==> config.mk <==
export PLATFORM = asap7
export DESIGN_NAME = axis_uart_tx_arb
export DESIGN_NICKNAME = d
export VERILOG_FILES = /design/src/rtl/axis_uart_tx_arb.sv
export SDC_FILE = /design/constraint.sdc
export NUM_CORES = 1
export LEC_CHECK = 0
export BUFFER_PORTS_ARGS = -buffer_cell BUFx2_ASAP7_75t_R
export CAP_MARGIN = 5
export CORE_UTILIZATION = 43
export CORNER = BC
export DETAILED_ROUTE_END_ITERATION = 7
export PLACE_DENSITY = 0.82
export SLEW_MARGIN = 20
export SYNTH_ARGS = -nofsm -noshare
export SYNTH_HDL_FRONTEND = slang
export SYNTH_SLANG_ARGS = --single-unit
==> constraint.sdc <==
# times in ps, capacitances in fF
create_clock -name i_clk -period 230 [get_ports i_clk]
set_clock_uncertainty 15 [all_clocks]
set_input_delay 23 -clock i_clk [delete_from_list [all_inputs] [get_ports i_clk]]
set_output_delay 23 -clock i_clk [all_outputs]
set_load 2 [all_outputs]
==> src/rtl/axis_uart_tx_arb.sv <==
// axis_uart_tx_arb
//   Packet-granular round-robin arbiter. It shares one AXI-Stream sink (the FIFO/UART TX path)
//   among NUM_REQ byte-stream sources. A grant is held for a whole packet, which ends at the
//   beat with last set, so packets from different sources never interleave.
//
//   Optional feature macro: ARB_TIMEOUT_EN. When it is defined, a grant whose owner stays
//   idle (valid low) for TIMEOUT consecutive cycles is revoked and err_timeout pulses.
//
// Ports
//   i_clk, i_rst     : clock and synchronous active-high reset
//   i_s_axis_data    : source data, source i at [i*WIDTH +: WIDTH]
//   i_s_axis_valid   : per-source valid
//   i_s_axis_last    : per-source end of packet
//   o_s_axis_ready   : per-source ready, at most one bit high
//   o_m_axis_data    : data to the TX sink
//   o_m_axis_valid   : valid to the TX sink
//   o_m_axis_last    : last to the TX sink
//   i_m_axis_ready   : ready from the TX sink
//   o_grant          : registered one-hot owner, zero when idle
//   o_busy           : high while a grant is held
//   o_err_timeout    : one-cycle pulse when a grant is revoked (tied low without the macro)
module axis_uart_tx_arb #(
   parameter int unsigned NUM_REQ = 4,
   parameter int unsigned WIDTH   = 8,
   parameter int unsigned TIMEOUT = 1024
) (
   input  logic                     i_clk,
   input  logic                     i_rst,
   input  logic [NUM_REQ*WIDTH-1:0] i_s_axis_data,
   input  logic [NUM_REQ-1:0]       i_s_axis_valid,
   input  logic [NUM_REQ-1:0]       i_s_axis_last,
   output logic [NUM_REQ-1:0]       o_s_axis_ready,
   output logic [WIDTH-1:0]         o_m_axis_data,
   output logic                     o_m_axis_valid,
   output logic                     o_m_axis_last,
   input  logic                     i_m_axis_ready,
   output logic [NUM_REQ-1:0]       o_grant,
   output logic                     o_busy,
   output logic                     o_err_timeout
);

   localparam int unsigned IdxW = (NUM_REQ > 1) ? $clog2(NUM_REQ) : 1;

   typedef enum logic {StIdle, StGrant} state_e;

   state_e             r_state, w_state_nxt;
   logic [NUM_REQ-1:0] r_grant, w_grant_nxt;
   logic [IdxW-1:0]    r_last_grant, w_last_grant_nxt;
   logic [IdxW-1:0]    w_owner, w_pick;
   logic               w_pick_vld;
   logic               w_own_valid, w_own_last;
   logic [WIDTH-1:0]   w_own_data;
   logic               w_pkt_end;
   logic               w_timeout;

   // Owner index and its stream signals, decoded from the one-hot grant.
   always_comb begin
      w_owner     = '0;
      w_own_valid = 1'b0;
      w_own_last  = 1'b0;
      w_own_data  = '0;
      for (int unsigned i = 0; i < NUM_REQ; i++) begin
         if (r_grant[i]) begin
            w_owner     = IdxW'(i);
            w_own_valid = i_s_axis_valid[i];
            w_own_last  = i_s_axis_last[i];
            w_own_data  = i_s_axis_data[i*WIDTH +: WIDTH];
         end
      end
   end

   // Round-robin search from last_grant+1. Walking from the farthest candidate back toward
   // last_grant+1 lets the nearest valid source overwrite the others.
   always_comb begin
      int unsigned v_idx;
      v_idx      = 0;
      w_pick     = '0;
      w_pick_vld = 1'b0;
      for (int k = NUM_REQ; k >= 1; k--) begin
         v_idx = (int'(r_last_grant) + k) % NUM_REQ;
         if (i_s_axis_valid[v_idx]) begin
            w_pick     = IdxW'(v_idx);
            w_pick_vld = 1'b1;
         end
      end
   end

   assign w_pkt_end = (r_state == StGrant) & w_own_valid & i_m_axis_ready & w_own_last;

   // State register
   always_ff @(posedge i_clk) begin
      if (i_rst) begin
         r_state      <= StIdle;
         r_grant      <= '0;
         r_last_grant <= IdxW'(NUM_REQ - 1);
      end else begin
         r_state      <= w_state_nxt;
         r_grant      <= w_grant_nxt;
         r_last_grant <= w_last_grant_nxt;
      end
   end

   // Next-state logic
   always_comb begin
      w_state_nxt      = r_state;
      w_grant_nxt      = r_grant;
      w_last_grant_nxt = r_last_grant;
      unique case (r_state)
         StIdle: begin
            if (w_pick_vld) begin
               w_state_nxt = StGrant;
               w_grant_nxt = NUM_REQ'(1) << w_pick;
            end
         end
         StGrant: begin
            if (w_pkt_end || w_timeout) begin
               w_state_nxt      = StIdle;
               w_grant_nxt      = '0;
               w_last_grant_nxt = w_owner;
            end
         end
         default: w_state_nxt = StIdle;
      endcase
   end

   // Outputs: the data path is combinational from the registered grant.
   always_comb begin
      o_s_axis_ready = '0;
      o_m_axis_data  = '0;
      o_m_axis_valid = 1'b0;
      o_m_axis_last  = 1'b0;
      if (r_state == StGrant) begin
         o_m_axis_data  = w_own_data;
         o_m_axis_valid = w_own_valid;
         o_m_axis_last  = w_own_last;
         o_s_axis_ready = r_grant & {NUM_REQ{i_m_axis_ready}};
      end
   end

   assign o_grant = r_grant;
   assign o_busy  = (r_state == StGrant);

`ifdef ARB_TIMEOUT_EN
   localparam int unsigned CntW = $clog2(TIMEOUT + 1);

   logic [CntW-1:0] r_stall_cnt;
   logic            r_err_timeout;

   // Revoke on the edge at which the idle-cycle count reaches TIMEOUT. Backpressure does not
   // count because the owner's valid is still high then.
   assign w_timeout = (r_state == StGrant) & ~w_own_valid &
                      (r_stall_cnt == CntW'(TIMEOUT - 1));

   always_ff @(posedge i_clk) begin
      if (i_rst) begin
         r_stall_cnt   <= '0;
         r_err_timeout <= 1'b0;
      end else begin
         r_err_timeout <= w_timeout;
         if ((r_state != StGrant) || w_own_valid) begin
            r_stall_cnt <= '0;
         end else if (r_stall_cnt != CntW'(TIMEOUT)) begin
            r_stall_cnt <= r_stall_cnt + CntW'(1);
         end
      end
   end

   assign o_err_timeout = r_err_timeout;
`else
   logic w_unused_timeout;
   assign w_unused_timeout = (TIMEOUT == 0);
   assign w_timeout        = 1'b0;
   assign o_err_timeout    = 1'b0;
`endif

endmodule

==> flow_summary.ini, run 1 <==
[run_status]
status = complete, no violations

[setup_path]
r2r_start = o_grant[3]$_SDFFE_PP0P_
r2r.worst_path.cells = 6
cp_max_fo = 10
path_class = flip-flop to output pin
critPathBufInv = 3
required_ps = 192
cp.arrival_ps = 185
cp_slowest_cell = DFFHQNx2
critPathCaptureType = output pin
path_cells = INVx2 -> BUFx3 -> AO221x1 -> OA21x2 -> AO21x1 -> AND2x2 -> BUFx2
r2r-end = r_last_grant[1]$_SDFFE_PP1P_
r2r_slack_ps = 16
max_stage_delay_ps = 43
critPathLaunchType = flip-flop
cpLargestDelayFamily = compound AO/OA/AOI/OAI gates

[logic_synthesis]
synth_nets = 149
synthArstFlopShare = 0
ys_seq_area_frac = 0.1726
synth_seq_cells = 7
yosys_warnings = 1
syn_area_per_cell_um2 = 0.1115
synthCells = 106
synth_ff_type = DFFHQNx1
synth.distinct_cells = 28
synth_area_um2 = 11.82

[cts]
clkSlewWorstSetupHoldPaths_ps = 12
numClockSinks = 7
cts_htree_levels = 1
cts-root-buf = BUFx2
clockBufferDepth = 2
clock_latency_ps = 28
tritoncts = built
numCtsBuffers = 3

[final_layout]
area_growth_pct = 52.16
final_cell_mix = 66 x BUFx2, 12 x AO21x1, 12 x AND2x2
num_antenna_cells = 0
final_nets = 220
drive_above_1_share = 0.6193
finalCoreUtilization = 0.6765
final_common_cell = BUFx2
fin_cells = 214

[global_route]
grt_overflow_total = 0
grt_pass1_vias = 1299
grt_pass1_wl_um = 570
grt.total_usage = 0.08507
grt_max_degree = 16

[place]
gp_congestion = 0.5433
dp_hpwl_um = 293.2
portBuffers = 61
place_inst = 203

[sta]
min_period_over_period = 0.9702
relSlewSlack = 0.8209
rsz0062_at_grt = false
hold_viol = 0
setup_viol = 0
slew_viol_final = 0
min_period_ps = 223.1
hold_ws_ps = 11.67
tightest_slew_ps = 57.32
fmax_mhz = 4481
timing.setup.tns_ps = 0

[route]
dr_total_vias = 1347
dr.pass1.iters = 5
drt_wl_total_um = 361
via_per_inst = 6.294
drtAntennaViolNets = 0
drt_iter0_drc = 39
wl_per_cell_um = 1.687
drc_errors = 0

[floorplan]
start_util = 0.4446
core_area_um2 = 26.59
fp.dieArea_um2 = 52.46
die_x_um = 7.243
rows = 19
die_height_um = 7.243
ios = 63

[worst_hold_path]
hold_class = input port to flip-flop
min_from = i_rst
min_to = r_last_grant[1]$_SDFFE_PP1P_
min_path_cells = 3

[power]
p_leak_nw = 12.45
powerDensity_mw_per_mm2 = 9005
vdd_drop_max_mv = 3.945
power_uw = 162.0

[job]
maxCapViolations = 0
[sequential cells by signal, summed over array words and instances (netlist names)]
name / cells
r_last_grant: 2
o_grant: 4
o_busy: 1
[worst max path at each step]
stage | startpoint | endpoint | slack (ps) | cells after the start
final | o_grant[3]$_SDFFE_PP0P_ | o_m_axis_data[4] | 7 | 7
after global routing | o_grant[2]$_SDFFE_PP0P_ | o_m_axis_data[1] | 0.3 | 7
after CTS | o_grant[1]$_SDFFE_PP0P_ | o_m_axis_data[7] | 5 | 7
after detailed placement | o_grant[3]$_SDFFE_PP0P_ | o_grant[0]$_SDFFE_PP0P_ | 19 | 6
after global placement | o_grant[3]$_SDFFE_PP0P_ | o_grant[0]$_SDFFE_PP0P_ | 23 | 6
after floorplan | o_grant[0]$_SDFFE_PP0P_ | r_last_grant[1]$_SDFFE_PP1P_ | 30 | 8
[power breakdown]
group | leakage [nW] | internal [mW] | switching (mW)
logic | 11.2 | 0.0409 | 0.0305
registers | 1.10 | 0.0480 | 0.00212
clock network | 0.174 | 0.0229 | 0.0175
[layer usage]
metal | vias to the layer above | track usage | share of wire | wire length [µm]
M1 | 532 | - | - | -
M2 | 673 | 0.1756 | 0.32 | 115
M3 | 117 | 0.1726 | 0.46 | 165
M4 | 25 | 0.03574 | 0.17 | 60
M5 | 0 | 0.03156 | 0.055 | 20
M6 | 0 | 0 | 0 | 0
M7 | - | 0 | 0 | 0
[layout make-up]
cell class	count	area, µm²
tap	38	1.108
timing repair buffer	73	5.482
clock buffer	4	0.2916
inverter	9	0.4666
sequential	7	2.056
tie	1	0.04374
fill	160	8.602
multi-input combinational	82	8.544
[timing repair]
item                       4_1_cts  5_1_grt
gates resized for setup          1        1
hold endpoints to repair         2        0
setup endpoints to repair        8        2
setup buffers                    5        1
hold buffers                     1        0
[cells by family after synthesis]
| family | Yosys count | share of synthesized area |
|---|---|---|
| AOI/OAI and AO/OA | 47 | 0.4550 |
| buffers and inverters | 16 | 0.1023 |
| other | 1 | 0.003699 |
| DFF | 7 | 0.1726 |
| and+or+nand+nor | 35 | 0.2663 |
[cells in the mapped netlist, drive strengths merged, types with 3 or more instances]
cell type | number | area share
AO21 | 14 | 0.11
AND2 | 13 | 0.10
AO221 | 9 | 0.11
INV | 9 | 0.039
OA21 | 9 | 0.078
AND3 | 7 | 0.052
BUF | 7 | 0.063
DFFHQN | 7 | 0.17
NAND2 | 7 | 0.052
AO32 | 4 | 0.039
AOI21 | 3 | 0.030
OR3 | 3 | 0.022
[worst min-delay path, cell delays in order]
cell and delay, ps:
BUFx2 10, BUFx2 16, AO21x2 15
[per-stage QoR]
step                setup slack [ps]  cell area (µm²)
CTS                            5.471            17.89
global route                  0.3327            17.99
floorplan                      29.90            11.82
global placement               23.12            17.07
finish                         6.853            17.99
detailed placement             18.80            17.07
Note: power is estimated with default switching activity, not from simulation.
==> run 2: changes to the inputs <==
--- a/config.mk
+++ b/config.mk
@@ -5,11 +5,12 @@
 export SDC_FILE = /design/constraint.sdc
 export NUM_CORES = 1
 export LEC_CHECK = 0
-export BUFFER_PORTS_ARGS = -buffer_cell BUFx2_ASAP7_75t_R
+export BUFFER_PORTS_ARGS = -buffer_cell BUFx3_ASAP7_75t_R
 export CAP_MARGIN = 5
 export CORE_UTILIZATION = 43
 export CORNER = BC
 export DETAILED_ROUTE_END_ITERATION = 7
+export HOLD_SLACK_MARGIN = 12.0
 export PLACE_DENSITY = 0.82
 export SLEW_MARGIN = 20
 export SYNTH_ARGS = -nofsm -noshare
==> flow_summary.ini, run 2 (synthesis gave the netlist of run 1 again) <==
[cts]
cts-root-buf = BUFx2
clock_latency_ps = 28
cts_htree_levels = 1
clockBufferDepth = 2
clkSlewWorstSetupHoldPaths_ps = 11
ctsResizeCount = 0
numClockSinks = 7
numCtsBuffers = 3
tritoncts = built

[sta]
slew_viol_final = 0
relSlewSlack = 0.8262
min_period_ps = 222.8
tightest_slew_ps = 55.62
fmax_mhz = 4488
min_period_over_period = 0.9687
rsz0062_at_grt = false
setup_viol = 0
timing.setup.tns_ps = 0
hold_viol = 0

[floorplan]
start_util = 0.4446
die_height_um = 7.243
fp.dieArea_um2 = 52.46
rows = 19
die_x_um = 7.243
ios = 63
core_area_um2 = 26.59

[place]
portBuffers = 61
dp_hpwl_um = 300
dpl-instance-area_um2 = 17.96
gp_congestion = 0.4843

[power]
p_int_uw = 118.6
clkPwrFrac = 0.239
power.net_switching_uw = 49.63
vdd_drop_max_mv = 3.519
seq_power_share = 0.298
power_uw = 168.2
p_leak_nw = 13.31
p_sw_frac = 0.2950
p_comb_frac = 0.463
powerDensity_mw_per_mm2 = 9056

[final_layout]
fillers = 159
final_area_um2 = 18.57
largest_reg_flops = 4
final_cell_mix = 68 x BUFx3, 12 x AO21x1, 12 x AND2x2
drive_above_1_share = 0.6012
area_growth_pct = 57.09
final_nets = 217
final_common_cell = BUFx3
num_antenna_cells = 0

[route]
m3_length_um = 159
dr_total_vias = 1314
dr.pass1.iters = 4
via_per_inst = 6.227
drc_errors = 0
wl_m4_um = 51
wl_per_cell_um = 1.706
drt_wl_total_um = 360
drt_iter0_drc = 40
drtAntennaViolNets = 0
wl_m2_um = 124

[worst_hold_path]
hold_class = input port to flip-flop

[setup_path]
path_class = flip-flop to output pin
critPathCaptureType = output pin
required_ps = 192
critPathLaunchType = flip-flop
cp_max_fo = 9
cp.arrival_ps = 185

[global_route]
grt_pass1_wl_um = 572
grt_max_degree = 16
grt_overflow_total = 0
grt.total_usage = 0.08606
grt_pass1_vias = 1272

[run_status]
status = complete, no violations

[job]
maxCapViolations = 0
[run 2: changes by cell type in the layout (fill, tap and decap cells not counted)]
cell	change
BUFx2	-60
BUFx3	+57
AND4x1	+1
AND4x2	-1
DFFHQNx1	+1
DFFHQNx2	-1
[run 2: critical path: stages, from the launching register on]
cell and delay (ps):
DFFHQNx1 46, INVx2 14, AND2x4 20, AO221x1 21
OA21x2 13, AO21x1 16, AND2x2 14, BUFx3 13
[run 2: power groups by stage]
| stage | combinational, mW | sequential, mW | clock (mW) |
|---|---|---|---|
| 2_1_floorplan | 0.0417 | 0.0514 | 0 |
| 3_3_place_gp | 0.0755 | 0.0517 | 0 |
| 3_5_place_dp | 0.0764 | 0.0517 | 0 |
| 4_1_cts | 0.0778 | 0.0502 | 0.0401 |
| 5_1_grt | 0.0809 | 0.0503 | 0.0417 |
| 6_report | 0.0778 | 0.0502 | 0.0402 |
[run 2: worst paths after layout]
check | slack (ps) | depth (start not counted) | endpoint | from
worst max-delay path | 7 | 7 | o_m_axis_data[1] | o_grant[1]$_SDFFE_PP0P_
worst min-delay path | 13 | 4 | o_grant[1]$_SDFFE_PP0P_ | i_rst
worst max register to register | 20 | 6 | r_last_grant[0]$_SDFFE_PP1P_ | o_grant[2]$_SDFFE_PP0P_
worst min register to register | 44 | 2 | r_last_grant[0]$_SDFFE_PP1P_ | r_last_grant[0]$_SDFFE_PP1P_
[run 2: stage by stage]
stage / util / hold WS [ps] / setup slack [ps] / std cells
5_1_grt: 0.6985 / 14.36 / 2.125 / 211
6_report: 0.6985 / 13.01 / 7.198 / 211
4_1_cts: 0.6952 / 13.08 / 5.298 / 210
3_3_place_gp: 0.6754 / 26.54 / 23.91 / 203
2_1_floorplan: - / 11.35 / 29.90 / 106
3_5_place_dp: 0.6754 / 26.26 / 20.30 / 203
[run 2: routing by layer]
layer  GRT usage  part of all wire  vias up
M1             -                 -      526
M7             0                 0        -
M3        0.1713              0.44       97
M5       0.03571             0.067        0
M4       0.03331              0.14       26
M6             0                 0        0
M2        0.1807              0.34      665
[run 2: cell type report]
type	count	area [µm²]	area share
clock buffers	4	0.2916	0.01570
inverters	9	0.4666	0.02512
multi-input cells	82	8.529	0.4592
flip-flops and latches	7	2.041	0.1099
well taps	38	1.108	0.05965
tie cells	1	0.04374	0.002355
repair buffers	70	6.094	0.3281
[run 2: repair_timing]
item	CTS	global route
hold buffers	2	0
endpoints found under the hold margin	5	0
setup buffers	1	1
cloned	0	0
endpoints found under the setup margin	6	2
==> run 3: changes to the inputs <==
--- a/config.mk
+++ b/config.mk
@@ -7,11 +7,11 @@
 export LEC_CHECK = 0
 export BUFFER_PORTS_ARGS = -buffer_cell BUFx3_ASAP7_75t_R
 export CAP_MARGIN = 5
-export CORE_UTILIZATION = 43
+export CORE_UTILIZATION = 30
 export CORNER = BC
 export DETAILED_ROUTE_END_ITERATION = 7
 export HOLD_SLACK_MARGIN = 12.0
-export PLACE_DENSITY = 0.82
+export PLACE_DENSITY = 0.63
 export SLEW_MARGIN = 20
 export SYNTH_ARGS = -nofsm -noshare
 export SYNTH_HDL_FRONTEND = slang
==> flow_summary.ini, run 3 (synthesis gave the netlist of run 1 again) <==
[sta]
relSlewSlack = 0.8263
fmax_mhz = 4489
tightest_slew_ps = 55.60
hold_viol = 0
min_period_over_period = 0.9686
slew_viol_final = 0
min_period_ps = 222.8
timing.setup.tns_ps = 0
hold_ws_ps = 15.52
setup_viol = 0
rsz0062_at_grt = false

[place]
dp_hpwl_um = 312.4
portBuffers = 61
dpl-instance-area_um2 = 18.14
gp_congestion = 0.5627
place_inst = 209

[route]
wl_per_cell_um = 1.735
dr.pass1.iters = 3
via_per_inst = 6.137
drt_iter0_drc = 27
drtAntennaViolNets = 0
drc_errors = 0
drt_wl_total_um = 380
dr_total_vias = 1344

[final_layout]
final_cell_mix = 69 x BUFx3, 12 x AO21x1, 12 x AND2x2
drive_above_1_share = 0.6171
final_area_um2 = 19.01
final_common_cell = BUFx3
largest_reg_flops = 4
ff_latch_area_um2 = 2.070
final_nets = 219
area_growth_pct = 60.79
multi_input_area_um2 = 8.529
num_antenna_cells = 0
fillers = 206
fin_cells = 219

[floorplan]
ios = 63
core_area_um2 = 36.89
rows = 22
die_height_um = 8.278
fp.dieArea_um2 = 68.53
start_util = 0.3205
die_x_um = 8.278

[cts]
numClockSinks = 7
clock_latency_ps = 27
tritoncts = built
numCtsBuffers = 3
clockBufferDepth = 2
cts-root-buf = BUFx2
cts_htree_levels = 1
clkSlewWorstSetupHoldPaths_ps = 10

[setup_path]
critPathCaptureType = output pin
cp_slowest_cell = DFFHQNx1
critPathLaunchType = flip-flop
cp_max_fo = 9
required_ps = 192
path_class = flip-flop to output pin
r2r_slack_ps = 17
path_cells = INVx2 -> AND2x4 -> AO221x1 -> OA21x2 -> AO21x1 -> AND2x2 -> BUFx3
max_stage_delay_ps = 46
cp.arrival_ps = 185

[global_route]
grt_overflow_total = 0
grt_max_degree = 16
grt.total_usage = 0.06725
grt_pass1_vias = 1270
grt_pass1_wl_um = 583

[power]
vdd_drop_max_mv = 2.929
p_leak_nw = 13.84
powerDensity_mw_per_mm2 = 8853

[job]
maxCapViolations = 0

[worst_hold_path]
hold_class = input port to flip-flop

[run_status]
status = complete, no violations
[run 3: changes by cell type in the layout (fill, tap and decap cells not counted)]
cell and delta:
BUFx3 +1, BUFx6f +1, DFFHQNx1 -2, DFFHQNx2 +2
[run 3: repair_timing]
action                                  CTS  global route
gates cloned                              0             0
endpoints found under the setup margin    8             1
setup buffers                             4             0
hold buffers                              2             0
endpoints found under the hold margin     5             0
resized for setup                         2             1
[run 3: critical path: cells and delay by family, from the launching register on]
kind | cells | cell delay [ps]
and+or+nand+nor | 2 | 34
buffers and inverters | 2 | 27
AOI/OAI and AO/OA | 3 | 49
DFF | 1 | 46
[run 3: area by class of cell]
| class | count | share of cell area |
|---|---|---|
| clock buffers | 4 | 0.01534 |
| inverters | 9 | 0.02454 |
| multi-input cells | 82 | 0.4486 |
| flip-flops and latches | 7 | 0.1089 |
| well taps | 44 | 0.06748 |
| tie cells | 1 | 0.002301 |
| repair buffers | 72 | 0.3328 |
[run 3: layer usage]
metal | wire length (µm) | GRT usage | vias up
M7 | 0 | 0 | -
M3 | 169 | 0.1394 | 128
M6 | 0 | 0 | 0
M1 | - | - | 530
M4 | 48 | 0.02641 | 21
M2 | 145 | 0.1399 | 665
M5 | 17 | 0.01869 | 0
[run 3: through the flow]
step / total power [mW] / util / worst slack [ps]
4_1_cts: 0.1688 / 0.5138 / 5.976
2_1_floorplan: 0.09312 / - / 29.90
6_report: 0.1683 / 0.5154 / 7.225
3_5_place_dp: 0.1284 / 0.4917 / 21.93
3_3_place_gp: 0.1279 / 0.4917 / 24.46
5_1_grt: 0.1735 / 0.5154 / 0.2132
[run 3: final timing paths]
path,start,endpoint,cells after the start
worst max-delay path,o_grant[1]$_SDFFE_PP0P_,o_m_axis_data[2],7
worst min-delay path,i_rst,o_grant[1]$_SDFFE_PP0P_,4
worst max register to register,o_grant[3]$_SDFFE_PP0P_,r_last_grant[0]$_SDFFE_PP1P_,6
worst min register to register,r_last_grant[0]$_SDFFE_PP1P_,r_last_grant[0]$_SDFFE_PP1P_,2
[run 3: power breakdown]
part,internal (mW),switching [mW]
clock,0.0229,0.0163
combinational,0.0483,0.0306
sequential,0.0481,0.00216
total,0.119,0.0490
